<file path="src/rtl/pipe_stage_reg.sv">
// Pipeline stage register with valid/ready handshake, 2-entry skid buffer,
// synchronous flush and a BUBBLE value driven on out_data whenever the stage is empty.
module pipe_stage_reg #(
  parameter int unsigned      WIDTH  = 64,
  parameter logic [WIDTH-1:0] BUBBLE = '0
) (
  input  logic             clk,
  input  logic             reset,
  input  logic             flush,
  input  logic             in_valid,
  output logic             in_ready,
  input  logic [WIDTH-1:0] in_data,
  output logic             out_valid,
  input  logic             out_ready,
  output logic [WIDTH-1:0] out_data,
  output logic [1:0]       occupancy
);

  // Encoding doubles as the occupancy count.
  typedef enum logic [1:0] {
    StEmpty = 2'd0,
    StOne   = 2'd1,
    StFull  = 2'd2
  } state_e;

  state_e           state_q, state_d;
  logic [WIDTH-1:0] main_q, main_d;
  logic [WIDTH-1:0] skid_q, skid_d;
  logic             in_ready_q, in_ready_d;
  logic             out_valid_q, out_valid_d;
  logic             in_xfer, out_xfer;

  assign in_xfer  = in_valid & in_ready_q;
  assign out_xfer = out_valid_q & out_ready;

  always_comb begin
    state_d = state_q;
    main_d  = main_q;
    skid_d  = skid_q;
    if (flush) begin
      state_d = StEmpty;
      main_d  = BUBBLE;
      skid_d  = BUBBLE;
    end else begin
      case (state_q)
        StEmpty: begin
          if (in_xfer) begin
            state_d = StOne;
            main_d  = in_data;
          end
        end
        StOne: begin
          if (in_xfer && out_xfer) begin
            main_d = in_data;
          end else if (in_xfer) begin
            state_d = StFull;
            skid_d  = in_data;
          end else if (out_xfer) begin
            state_d = StEmpty;
            main_d  = BUBBLE;
          end
        end
        StFull: begin
          if (out_xfer) begin
            state_d = StOne;
            main_d  = skid_q;
            skid_d  = BUBBLE;
          end
        end
        default: begin
          state_d = StEmpty;
          main_d  = BUBBLE;
          skid_d  = BUBBLE;
        end
      endcase
    end
  end

  // Handshake flags are registered copies of the next state so no input reaches them.
  always_comb begin
    in_ready_d  = (state_d != StFull);
    out_valid_d = (state_d != StEmpty);
  end

  always_ff @(posedge clk or negedge reset) begin
    if (!reset) begin
      state_q     <= StEmpty;
      main_q      <= BUBBLE;
      skid_q      <= BUBBLE;
      in_ready_q  <= 1'b1;
      out_valid_q <= 1'b0;
    end else begin
      state_q     <= state_d;
      main_q      <= main_d;
      skid_q      <= skid_d;
      in_ready_q  <= in_ready_d;
      out_valid_q <= out_valid_d;
    end
  end

  assign in_ready  = in_ready_q;
  assign out_valid = out_valid_q;
  assign out_data  = main_q;
  assign occupancy = state_q;

endmodule
</file>
<file path="config.mk">
export PLATFORM = ihp-sg13g2
export DESIGN_NAME = pipe_stage_reg
export DESIGN_NICKNAME = d
export VERILOG_FILES = /design/src/rtl/pipe_stage_reg.sv
export SDC_FILE = /design/constraint.sdc
export NUM_CORES = 1
export LEC_CHECK = 0
export ABC_AREA = 1
export BUFFER_PORTS_ARGS = -buffer_cell sg13g2_buf_4
export CAP_MARGIN = 20
export CORE_MARGIN = 30
export CORE_UTILIZATION = 51
export DETAILED_ROUTE_END_ITERATION = 10
export HOLD_SLACK_MARGIN = 0.02
export PLACE_DENSITY = 0.77
export SLEW_MARGIN = 40
export SYNTH_ARGS = -nofsm -noshare
export SYNTH_HDL_FRONTEND = slang
export SYNTH_SLANG_ARGS = --single-unit
</file>
<file path="constraint.sdc">
create_clock -name clk -period 1 [get_ports clk]
set_input_delay 0.05 -clock clk [delete_from_list [all_inputs] [get_ports clk]]
set_output_delay 0.05 -clock clk [all_outputs]
set_load 0.05 [all_outputs]
</file>
**Yosys cells after proc, flatten, opt, wreduce, memory -nomap -nowiden**

Cells that the tools add are included.

- Register bits: 132
- Output and inout port bits: 68
- Bits of input ports: 69

- Bitwise logic cells: 2
- Reductions and logical operators: 5
- Multiplexer cells: 17
- Eq/ne operators: 10

Operators by type and width:

| operator | number |
|---|---|
| $mux 64 | 8 |
| $pmux 64 s3 | 2 |
| $mux 2 | 6 |
| $ne 3x3->1 const B | 4 |
| $ne 4x4->1 const B | 2 |
| $reduce_and 4->1 | 2 |
| $pmux 2 s3 | 1 |
| $ne 2x2->1 const B | 2 |
| $and 1x1->1 | 2 |
| $eq 2x1->1 const B | 1 |
| $eq 2x2->1 const B | 1 |
| $logic_not 2->1 | 1 |
| $reduce_bool 2->1 | 1 |
| $logic_and 1x1->1 | 1 |

**Logic depth before layout (Yosys ltp)**

Gate-level depths: netlist (run 1).

- Depth after elaboration: 7
- Mapped depth: 11
- Gate-level depth less buffers: 8

**Worst setup path before layout (run 1)**

Ideal clock, no wire load.

- Kind: reg-to-reg
- From: register state_q[0] (netlist: occupancy[0])
- To: register main_q[0] (netlist: out_data[0])
- Period minus slack after synthesis: 1192 ps
- Data required time: 882 ps
- Path slack: -192 ps
- Stages on the path, launching flop included: 11
- Arrival: 1075 ps
- Cells stage by stage: dfrbpq_1 > buf_8 > nor2_2 > buf_8 > nor2_2 > nand2_2 > nand2_2 > buf_8 > buf_4 > nand2_1 > nand2_1

- Word-level cells in the longest chain between the ends: 3
- Elaborated cells between the ends (all ways): 10
- Those cells by class: eq/ne: 6; mux: 2; reduce/logical: 2

Ends and longest elaborated chain:

| what | line | RTL |
|---|---|---|
| start: declaration | 26 | `state_e state_q, state_d;` |
| start signal: assignment | 87 | `state_q <= StEmpty;` |
| start signal: assignment | 93 | `state_q <= state_d;` |
| $eq 2x1->1 (tied with other cells) | 45 | `case (state_q)` |
| $ne 4x4->1 (no line) (tied with other cells) | - |  |
| $reduce_and 4->1 (no line) / $mux 64 (equally long branches) | - |  |
| end signal: assignment | 94 | `main_q <= main_d;` |
| end: declaration | 27 | `logic [WIDTH-1:0] main_q, main_d;` |

Several ways; a longest one is shown, not always the timed one.
A chain may end at the register's enable or synchronous reset.

**Worst setup path after layout (run 1)**

- From: register state_q[0] (netlist: occupancy[0])
- To: register skid_q[57]

- Word-level cells in the longest chain between the ends: 3
- Elaborated cells between the ends (all ways): 10
- Those cells by class: eq/ne: 6; mux: 2; reduce/logical: 2

Ends and longest elaborated chain:

| what | line | RTL |
|---|---|---|
| $eq 2x1->1 (tied with other cells) | 45 |  |
| $ne 3x3->1 (no line) (tied with other cells) | - |  |
| $reduce_and 4->1 (no line) / $mux 64 (equally long branches) | - |  |
| end signal: assignment | 95 | `skid_q <= skid_d;` |
| end: declaration | 28 | `logic [WIDTH-1:0] skid_q, skid_d;` |

Several ways; a longest one is shown, not always the timed one.

==> results of run 1 <==
## worst min-delay path, delay by kind of cell
family | cells | cell delay (ns)
and+or+nand+nor | 3 | 0.17
buffers and inverters | 2 | 0.15
AOI/OAI and AO/OA | 1 | 0.04
## area by class of cell
cell class / instances / area share
inverter: 47 / 0.01270
clock buffer: 50 / 0.07197
sequential: 132 / 0.3082
multi-input combinational: 672 / 0.2983
timing repair buffer: 400 / 0.3078
clock inverter: 4 / 0.001037
## metal layers
metal | vias to the layer above | GRT usage
Metal1 | 3838 | -
Metal3 | 350 | 0.1372
Metal4 | 2 | 0.004642
Metal2 | 3661 | 0.2487
Metal5 | - | 0
## per-stage QoR
| step | setup TNS [ns] | utilization | total power, µW | instances | hold WS, ns |
|---|---|---|---|---|---|
| 2_1_floorplan | -8.085 | - | 10520 | 926 | 0.1470 |
| 6_report | -19.39 | 0.8226 | 19650 | 1305 | 0.08579 |
| 4_1_cts | -9.384 | 0.7970 | 19240 | 1292 | 0.02053 |
| 5_1_grt | -24.98 | 0.8226 | 20250 | 1305 | 0.07004 |
| 3_3_place_gp | -7.255 | 0.6507 | 11910 | 1156 | 0.2738 |
| 3_5_place_dp | -9.165 | 0.6507 | 11960 | 1156 | 0.2825 |
## cell usage after synthesis, types with 15 or more instances
cell	count
buf_8	15
inv_1	44
a22oi_1	27
nand2_1	247
nor3_1	37
dfrbpq_1	132
nand2b_1	37
buf_2	24
buf_4	22
nand3_1	166
nor2_1	80
nor2b_1	64
## how the worst max path moves through the flow
| stage | start | to | cells past startpoint |
|---|---|---|---|
| after global placement | occupancy[0] | out_data[3] | 7 |
| after floorplan | occupancy[0] | out_data[10] | 10 |
| after detailed placement | occupancy[0] | skid_q[48] | 9 |
| after global routing | occupancy[0] | skid_q[57] | 10 |
| final | occupancy[0] | skid_q[57] | 10 |
| after CTS | occupancy[0] | skid_q[53] | 9 |
## state kept, by name, summed over array words and instances (netlist names)
name / count
in_ready: 1
skid_q: 64
out_data: 64
out_valid: 1
occupancy: 2
## timing repair
action / 4_1_cts / 5_1_grt
cloned: 0 / 0
setup buffers: 19 / 14
hold buffers: 65 / 1
endpoints found under the hold margin: 130 / 1
setup endpoints to repair: 128 / 129
pin swaps: 59 / 30
resized for setup: 144 / 97
## logic make-up after synthesis
family / count (synthesis) / share of synthesized area
buf+inv: 122 / 0.09433
flops: 132 / 0.4865
simple gates: 642 / 0.3951
compound gates: 30 / 0.02409
## power groups by stage
| stage | clock network [µW] | logic, µW | registers (µW) |
|---|---|---|---|
| detailed placement | 0 | 3680 | 8280 |
| global route | 7050 | 4890 | 8310 |
| finish | 6750 | 4630 | 8270 |
| global placement | 0 | 3650 | 8270 |
| CTS | 6730 | 4260 | 8250 |
| floorplan | 0 | 1550 | 8970 |
==> key figures, run 1 <==
Synthesis
  • Yosys top cell area share: 0.4865
  • Synth area leader: dfrbpq_1
  • Post-Syn Area: 13290 µm²
  • Predominant post-synthesis flop cell: dfrbpq_1
  • Library cells used by synthesis: 17
  • Post-Syn Nets: 995
  • Seq/Total Area, Yosys: 0.4865
  • Synthesis Warnings: 1
  • Mean post-synth cell area: 14.35 µm²
  • Post-Synthesis Cells: 926
  • Top cells by area, synth: dfrbpq_1, nand2_1, nand3_1
  • Yosys reg bits: 132

Floorplanning
  • N_taps: 0
  • Row count: 42
  • Num ports: 137
  • Die area: 49040 µm²
  • Initial Utilization: 0.5207
  • Die width: 221.4 µm
  • DIE HEIGHT: 221.4 µm
  • Placeable Area: 25530 µm²

Setup path
  • R2R depth: 10
  • Crit path launch type: flip-flop
  • R2R Setup Slk: -0.21 ns
  • CP delay by family, top: simple AND/OR/NAND/NOR gates
  • Reg2reg end: skid_q[57]
  • Crit end category: flip-flop
  • Worst Path Max Fanout: 8
  • WP data required: 1.25 ns
  • Crit path arrival time: 1.46 ns
  • Critical path buffers and inverters: 3
  • CP max stage delay: 0.23 ns
  • Crit path cell chain: nor2_2, nand2_2, nor2_2, nor2_2, buf_2, nand2_2, buf_8, buf_16, nand2_2, nand2_1
  • CP max stage cell: dfrbpq_2
  • WS Path Type: reg2reg
  • Worst r2r src: occupancy[0]

Placed design
  • Count of input and output buffers: 136
  • GPL Wtd Cong: 0.5246
  • Placed Area: 16610 µm²
  • Place WS: -0.1182 ns
  • Final HPWL DP: 24050 µm

Power and ir drop
  • VDD IR max: 11.27 mV
  • Reg power frac: 0.421
  • Combinational fraction of design power: 0.236
  • Int Power: 15000 µW
  • Static leakage: 0.5387 µW
  • Switching part of the total: 0.2365
  • Power per Cell Area: 935.6 nW/µm²
  • NetSw: 4646 µW
  • Clock Power Share: 0.344

Timing
  • Max-slew headroom: 0.9043
  • Fin. Hold Viols: 0
  • Fmax: 826.4 MHz
  • Pins over their fanout limit: 1
  • Fin worst setup slack: -0.2101 ns
  • Slew Limit Fails: 0
  • Period utilization: 1.210
  • RSZ-0062 raised after global routing: true
  • Tmin final: 1.210 ns
  • Worst Max-Slew Pin Slew: 0.2400 ns
  • Clk_skew: 0.007067 ns
  • Final setup fails: 129

Clock network
  • H-tree depth: 5
  • CTS sink cnt: 132
  • CTS tree: done
  • Clock latency at the later pin of the worst-skew pair: 0.37 ns
  • Clock slew at reported path FFs: 0.03 ns
  • Clock Path Buffers: 3
  • Inserted Clock Buffers: 49
  • Clk root buf: buf_8

Hold path
  • Startpoint of the worst hold path: in_valid
  • Hold Path Cell Cnt: 6
  • WHS Endpoint: occupancy[0]
  • Hold/Removal Path Class: in2reg

GRT
  • First-pass GRT wire length: 53310 µm
  • Antenna violations before repair: 0
  • Largest net degree at the start of global routing: 17
  • GRT Util Overall: 0.09452
  • Grt ovf: 0
  • Vias in the first global route: 7637

Routing
  • Metal4 WL: 2186 µm
  • Routed WL: 37750 µm
  • Metal2 Routed Length: 20650 µm
  • ANT nets after route: 0
  • Vias per cell: 6.016
  • Iteration-0 DRC Markers: 576
  • Detailed-router iteration count before antenna repair: 5
  • WL per Instance: 28.92 µm
  • Max layer used: Metal5
  • DR WL Metal3: 14870 µm
  • Vias: 7851
  • DRC: 0

Layout
  • Share of cells above drive strength 1: 0.3962
  • Multi-input logic area: 6265 µm²
  • Reg area: 6472 µm²
  • Area Growth Syn to Fin: 57.99%
  • # fillers: 866
  • Most frequent cells in the layout: nand3_1, buf_4, nand2_1
  • Commonest non-fill, non-tap cell in the layout: nand3_1
  • Antenna diodes: 0
  • Nets@finish: 1371
  • Fin area: 21000 µm²

Run status
  • Failing checks: max-fanout violations, negative setup slack
  • Status: finished with violations

Run
  • Max-cap check violation count: 0
Note: power is estimated with default switching activity, not from simulation.
==> run 2: changes to the inputs <==
- ABC_AREA: 1 -> unset
- CORE_UTILIZATION: 51 -> 52
- PLACE_DENSITY: 0.77 -> 0.78
==> run 2 against run 1 <==
Compared with the run above: the run still ends with max-fanout violations, negative setup slack unresolved; register-to-register slack lost 0.07 ns; total power shrank 5.3%; first-iteration DRC count grew 14%; maximum frequency shrank 5.8%; worst hold slack is essentially flat; non-clock buffer count grew 37; clock skew grew 0.0035 ns; synthesized area grew 3.9%; combinational power shrank 18%; synthesized cell count shrank 25%.
==> key figures, run 2 <==
Clock network
  • Inserted Clock Buffers: 49 (unchanged)
  • CTS tree: done
  • Clk root buf: buf_8
  • H-tree depth: 5 (unchanged)
  • Clock latency at the later pin of the worst-skew pair: 0.38 ns (about the same)
  • Clock Path Buffers: 3 (unchanged)
  • Clock slew at reported path FFs: 0.02 ns (about the same)
  • CTS sink cnt: 132 (unchanged)

Synthesis
  • Library cells used by synthesis: 27 (+10)
  • Synthesis Warnings: 1 (unchanged)
  • Post-Syn Area: 13810 µm² (+3.9%)
  • Post-synth top cells: dfrbpq_1, a22oi_1, nand2b_1, nor3_1, o21ai_1
  • Seq/Total Area, Yosys: 0.4682 (-0.01835)
  • Mean post-synth cell area: 19.79 µm² (+38%)
  • Synth area leader: dfrbpq_1
  • Post-Synthesis Cells: 698 (-25%)
  • Yosys reg bits: 132 (unchanged)
  • Top cells by area, synth: dfrbpq_1, a221oi_1, nand3b_1
  • Post-Syn Nets: 767 (-23%)
  • Predominant post-synthesis flop cell: dfrbpq_1
  • Yosys top cell area share: 0.4682 (-0.01835)
  • Most frequent cell after synthesis: dfrbpq_1

Floorplanning
  • Row count: 43 (+2.4%)
  • Initial Utilization: 0.5223 (+0.001647)
  • Placeable Area: 26450 µm² (+3.6%)
  • Num ports: 137 (unchanged)
  • Die area: 49730 µm² (+1.4%)
  • DIE HEIGHT: 223.0 µm (+0.70%)
  • N_taps: 0 (unchanged)
  • Die width: 223.0 µm (+0.70%)

Run status
  • Status: finished with violations
  • Failing checks: max-fanout violations, negative setup slack

Power and ir drop
  • Reg power frac: 0.427 (+0.006)
  • Switching part of the total: 0.2234 (-0.01306)
  • NetSw: 4159 µW (-10%)
  • Clock Power Share: 0.369 (+0.025)
  • Power per Cell Area: 907.4 nW/µm² (-3.0%)
  • VDD IR max: 14.81 mV (+31%)
  • Combinational fraction of design power: 0.204 (-0.032)
  • Static leakage: 0.6400 µW (+19%)
  • Int Power: 14460 µW (-3.6%)

Setup path
  • Crit path launch type: flip-flop
  • WS Path Type: reg2reg
  • WP data required: 1.21 ns (-0.04 ns)
  • Crit end category: flip-flop
  • R2R Setup Slk: -0.28 ns (-0.07 ns)
  • Worst r2r src: occupancy[1]
  • R2R depth: 7 (-3)
  • Worst Path Max Fanout: 6 (-2)
  • Crit path arrival time: 1.49 ns (+0.03 ns)
  • CP Launch Point: occupancy[1]
  • Reg2reg end: out_data[53]

Layout
  • Antenna diodes: 0 (unchanged)
  • Most frequent cells in the layout: buf_4, dfrbpq_1, buf_1
  • Fin area: 20510 µm² (-2.3%)
  • Share of cells above drive strength 1: 0.3481 (-0.04803)
  • Nets@finish: 1167 (-15%)
  • Commonest non-fill, non-tap cell in the layout: buf_4
  • Area Growth Syn to Fin: 48.49%
  • Fin cells: 1103 (-15%)

Timing
  • Slew Limit Fails: 0 (unchanged)
  • Final setup fails: 129 (unchanged)
  • Final hold slack: 0.08607 ns (+0.0002788 ns)
  • Fmax: 778.7 MHz (-5.8%)
  • Worst Max-Slew Pin Slew: 0.2457 ns (+0.005708 ns)
  • Fin worst setup slack: -0.2842 ns (-0.07418 ns)
  • Tmin final: 1.284 ns (+0.07418 ns)
  • Fin. Hold Viols: 0 (unchanged)
  • RSZ-0062 raised after global routing: true
  • Pins over their fanout limit: 1 (unchanged)
  • Max-slew headroom: 0.9020 (-0.002277)
  • Clk_skew: 0.01056 ns (+0.003496 ns)
  • Period utilization: 1.284 (+0.07418)
  • Setup tns final: -20.10 ns (-0.7086 ns)

GRT
  • Vias in the first global route: 7637 (unchanged)
  • Largest net degree at the start of global routing: 17 (unchanged)
  • First-pass GRT wire length: 56760 µm (+6.5%)
  • GRT Util Overall: 0.09995 (+0.005430)
  • Grt ovf: 0 (unchanged)
  • Antenna violations before repair: 0 (unchanged)

Placed design
  • Count of input and output buffers: 136 (unchanged)
  • Placed Area: 16770 µm² (+0.95%)
  • Final HPWL DP: 26010 µm (+8.2%)
  • Total placed cells including tap cells: 942 (-19%)
  • GPL Wtd Cong: 0.5594 (+6.6%)

Routing
  • Vias per cell: 7.154 (+19%)
  • Detailed-router iteration count before antenna repair: 5 (unchanged)
  • ANT nets after route: 0 (unchanged)
  • DRC: 0 (unchanged)
  • Routed WL: 39880 µm (+5.6%)
  • Vias: 7891 (+0.51%)
  • Iteration-0 DRC Markers: 656 (+14%)
  • WL per Instance: 36.15 µm (+25%)

Hold path
  • WHS Endpoint: in_ready
  • Hold/Removal Path Class: in2reg
  • Startpoint of the worst hold path: out_ready
  • Hold Path Cell Cnt: 4 (-2)

Run
  • Max-cap check violation count: 0 (unchanged)
-- run 2: changes by cell type in the layout (fill, tap and decap cells not counted), sizes merged, moves of 39 or more --
cell    before  now
nand2      250    3
nor2        88    7
inv         51    7
buf        384  423
nand3      166    0
o21ai        0   66
nand3b       0   64
nor2b       64    1
a22oi       27   66
mux2         0   64
a221oi       0   65
-- run 2: power groups by stage --
stage               Sequential (µW)  Combinational [µW]  Clock (µW)
floorplan                      8500                1410           0
detailed placement             7990                3120           0
finish                         7950                3790        6870
global route                   7980                3960        7150
CTS                            7940                3520        6820
global placement               7970                3050           0
-- run 2: worst max path at each step --
| stage | end |
|---|---|
| after floorplan | out_data[0] |
| after global placement | out_data[52] |
| after detailed placement | out_data[23] |
| after CTS | skid_q[29] |
| after global routing | out_data[53] |
| final | out_data[53] |
-- run 2: final cells by class --
class                   count  area, µm²
clock buffers              52       1526
clock inverters             4      21.77
fillers                   906       5935
inverters                   3      50.80
multi-input cells         475       5712
flip-flops and latches    132       6472
repair buffers            437       6731
-- run 2: timing repair --
item                                    4_1_cts  5_1_grt
resized for setup                            53       40
hold buffers                                 65        1
endpoints found under the setup margin      129      133
endpoints found under the hold margin       135        2
pin swaps                                    32       43
setup buffers                                22       19
-- run 2: kinds of logic (layout without fill, tap and decap cells) --
group,count (synthesis),after routing,share of synthesized area
DFF,132,132,0.4682
and+or+nand+nor,211,211,0.1558
muxes,64,64,0.08893
AOI/OAI and AO/OA,200,200,0.1655
buffers and inverters,91,496,0.1216
-- run 2: metrics by stage --
stage          power (µW)  utilization  setup WS (ns)
6_report            18610       0.7756        -0.2842
2_1_floorplan        9912            -        -0.1388
3_5_place_dp        11110       0.6341        -0.2223
4_1_cts             18280       0.7543        -0.1835
3_3_place_gp        11030       0.6333        -0.1128
5_1_grt             19090       0.7756        -0.3029
-- run 2: worst max-delay path, stage by stage, from the launching register on --
cell,delay [ns]
dfrbpq_2,0.20
buf_8,0.10
inv_16,0.03
and4_2,0.25
buf_8,0.12
buf_1,0.10
a22oi_1,0.11
a221oi_1,0.22
-- run 2: metal layers --
metal,part of all wire,track usage,vias up,wire length (µm)
Metal5,0.0011,0,-,42
Metal4,0.081,0.008114,6,3214
Metal2,0.53,0.2687,3820,21060
Metal1,-,-,3578,-
Metal3,0.39,0.1383,487,15560
==> run 3: changes to the inputs <==
- GPL_TIMING_DRIVEN: unset -> 0
==> run 3 against run 2 <==
Compared with the run above: the flow still finishes with violations (max-fanout violations, negative setup slack); clock power shrank 0.9%; critical path depth grew 3; non-clock buffer count shrank 4.
==> key figures, run 3 (synthesized netlist as in run 2, its figures left out) <==
Routing
  • Routed WL: 41330 µm (+3.6%)
  • DRC: 0 (unchanged)
  • WL per Instance: 37.64 µm (+4.1%)
  • Detailed-router iteration count before antenna repair: 4 (-1)
  • Vias per cell: 7.283 (+1.8%)
  • Iteration-0 DRC Markers: 783 (+19%)
  • Vias: 7997 (+1.3%)
  • ANT nets after route: 0 (unchanged)

Layout
  • Fin cells: 1098 (-0.45%)
  • Antenna diodes: 0 (unchanged)
  • Final core utilization: 0.8025 (+0.02689)
  • Most frequent cells in the layout: buf_4, dfrbpq_1, buf_1
  • # fillers: 858 (-5.3%)
  • Commonest non-fill, non-tap cell in the layout: buf_4
  • Share of cells above drive strength 1: 0.3470 (-0.001147)
  • Nets@finish: 1163 (-0.34%)
  • Area Growth Syn to Fin: 53.64%

Timing
  • Final setup fails: 128 (-0.78%)
  • Slew Limit Fails: 0 (unchanged)
  • Clk_skew: 0.006372 ns (-0.004191 ns)
  • Worst Max-Slew Pin Slew: 0.2680 ns (+0.02231 ns)
  • Period utilization: 1.271 (-0.01277)
  • Max-slew headroom: 0.8931 (-0.008897)
  • Fin. Hold Viols: 0 (unchanged)
  • RSZ-0062 raised after global routing: true
  • Pins over their fanout limit: 1 (unchanged)
  • Tmin final: 1.271 ns (-0.01277 ns)
  • Fmax: 786.5 MHz (+1.0%)
  • Fin worst setup slack: -0.2715 ns (+0.01277 ns)

Setup path
  • Crit path arrival time: 1.50 ns (about the same)
  • Worst Path Max Fanout: 7 (+1)
  • WP data required: 1.23 ns (+0.02 ns)
  • CP max stage delay: 0.18 ns (-0.07 ns)
  • CP max stage cell: dfrbpq_2
  • Crit path cell chain: buf_8, nand2b_2, nor2_2, a221oi_1, buf_8, buf_16, buf_16, buf_4, buf_16, a221oi_1
  • Crit path launch type: flip-flop
  • WS Path Type: reg2reg
  • Crit end category: flip-flop
  • Crit path top cell by count: buf_16

Floorplanning
  • Row count: 43 (unchanged)
  • Die width: 223.0 µm (unchanged)
  • DIE HEIGHT: 223.0 µm (unchanged)
  • Num ports: 137 (unchanged)
  • N_taps: 0 (unchanged)
  • Placeable Area: 26450 µm² (unchanged)
  • Die area: 49730 µm² (unchanged)
  • Initial Utilization: 0.5223 (unchanged)

Placed design
  • Final HPWL DP: 27870 µm (+7.1%)
  • GPL Wtd Cong: 0.5561 (-0.59%)
  • Count of input and output buffers: 135 (-0.74%)
  • Total placed cells including tap cells: 939 (-0.32%)

Hold path
  • Hold/Removal Path Class: in2async

Run status
  • Status: finished with violations
  • Failing checks: max-fanout violations, negative setup slack

Clock network
  • CTS sink cnt: 132 (unchanged)
  • Clock latency at the later pin of the worst-skew pair: 0.37 ns (about the same)
  • H-tree depth: 5 (unchanged)
  • Clock slew at reported path FFs: 0.03 ns (about the same)
  • Clk root buf: buf_8
  • Clock Path Buffers: 3 (unchanged)
  • CTS tree: done
  • Inserted Clock Buffers: 49 (unchanged)

Power and ir drop
  • Static leakage: 0.6191 µW (-3.3%)
  • VDD IR max: 19.56 mV (+32%)
  • Power per Cell Area: 887.9 nW/µm² (-2.2%)

GRT
  • GRT Util Overall: 0.1079 (+0.007986)
  • Largest net degree at the start of global routing: 17 (unchanged)
  • Vias in the first global route: 7930 (+3.8%)
  • Grt ovf: 0 (unchanged)
  • First-pass GRT wire length: 60560 µm (+6.7%)
  • Antenna violations before repair: 0 (unchanged)

Run
  • Max-cap check violation count: 0 (unchanged)
-- run 3: per-layer routing --
layer / wire length (µm) / track usage / part of all wire / vias up
Metal2: 21330 / 0.2814 / 0.52 / 3872
Metal1: - / - / - / 3577
Metal4: 3244 / 0.007312 / 0.078 / 2
Metal3: 16760 / 0.1574 / 0.41 / 546
Metal5: 3 / 0 / 0.000073 / -
-- run 3: timing repair --
action,CTS,global route
hold buffers,64,0
endpoints found under the setup margin,128,128
setup buffers,28,14
pin swaps,86,71
hold endpoints to repair,128,0
gates resized for setup,196,26
-- run 3: path summary, 6_finish.rpt --
path / to / depth (start not counted) / slack [ns] / startpoint
min: skid_q[63] / 2 / 0.06 / reset
min reg2reg: skid_q[6] / 2 / 0.30 / skid_q[6]
max: out_data[42] / 10 / -0.27 / occupancy[1]
max reg2reg: out_data[42] / 10 / -0.27 / occupancy[1]
min in group clk: occupancy[0] / 5 / 0.06 / in_valid
max in group asynchronous: out_data[50] / 4 / 0.32 / reset
-- run 3: stage by stage --
stage	hold slack [ns]	power (µW)	instance area, µm²	TNS, ns	setup WS [ns]
after floorplan	0.1470	9912	13960	-11.95	-0.1388
after global placement	0.2284	10930	15920	-23.27	-0.1545
after detailed placement	0.2327	11160	16690	-97.81	-0.9320
after CTS	0.02290	18630	20880	-19.13	-0.2294
after global routing	0.05727	19330	21220	-31.22	-0.3336
final	0.05970	18850	21220	-24.09	-0.2715
-- run 3: cell type report --
cell class	instances	area, µm²	share of cell area
clock buffer	51	1519	0.07155
clock inverter	4	21.77	0.001026
sequential	132	6472	0.3049
buffer	86	1813	0.08540
timing repair buffer	347	5657	0.2665
multi-input combinational	475	5692	0.2682
inverter	3	50.80	0.002394
-- run 3: critical path: cells and delay by family, from the launching register on --
kind	cells	cell delay, ns
buffers and inverters	6	0.52
AOI/OAI and AO/OA	2	0.21
and+or+nand+nor	2	0.20
DFF	1	0.18
-- run 3: power by group --
group          internal, µW  switching (µW)
clock                  4770            2040
sequential             7750             185
combinational          2160            1940
total                 14700            4160
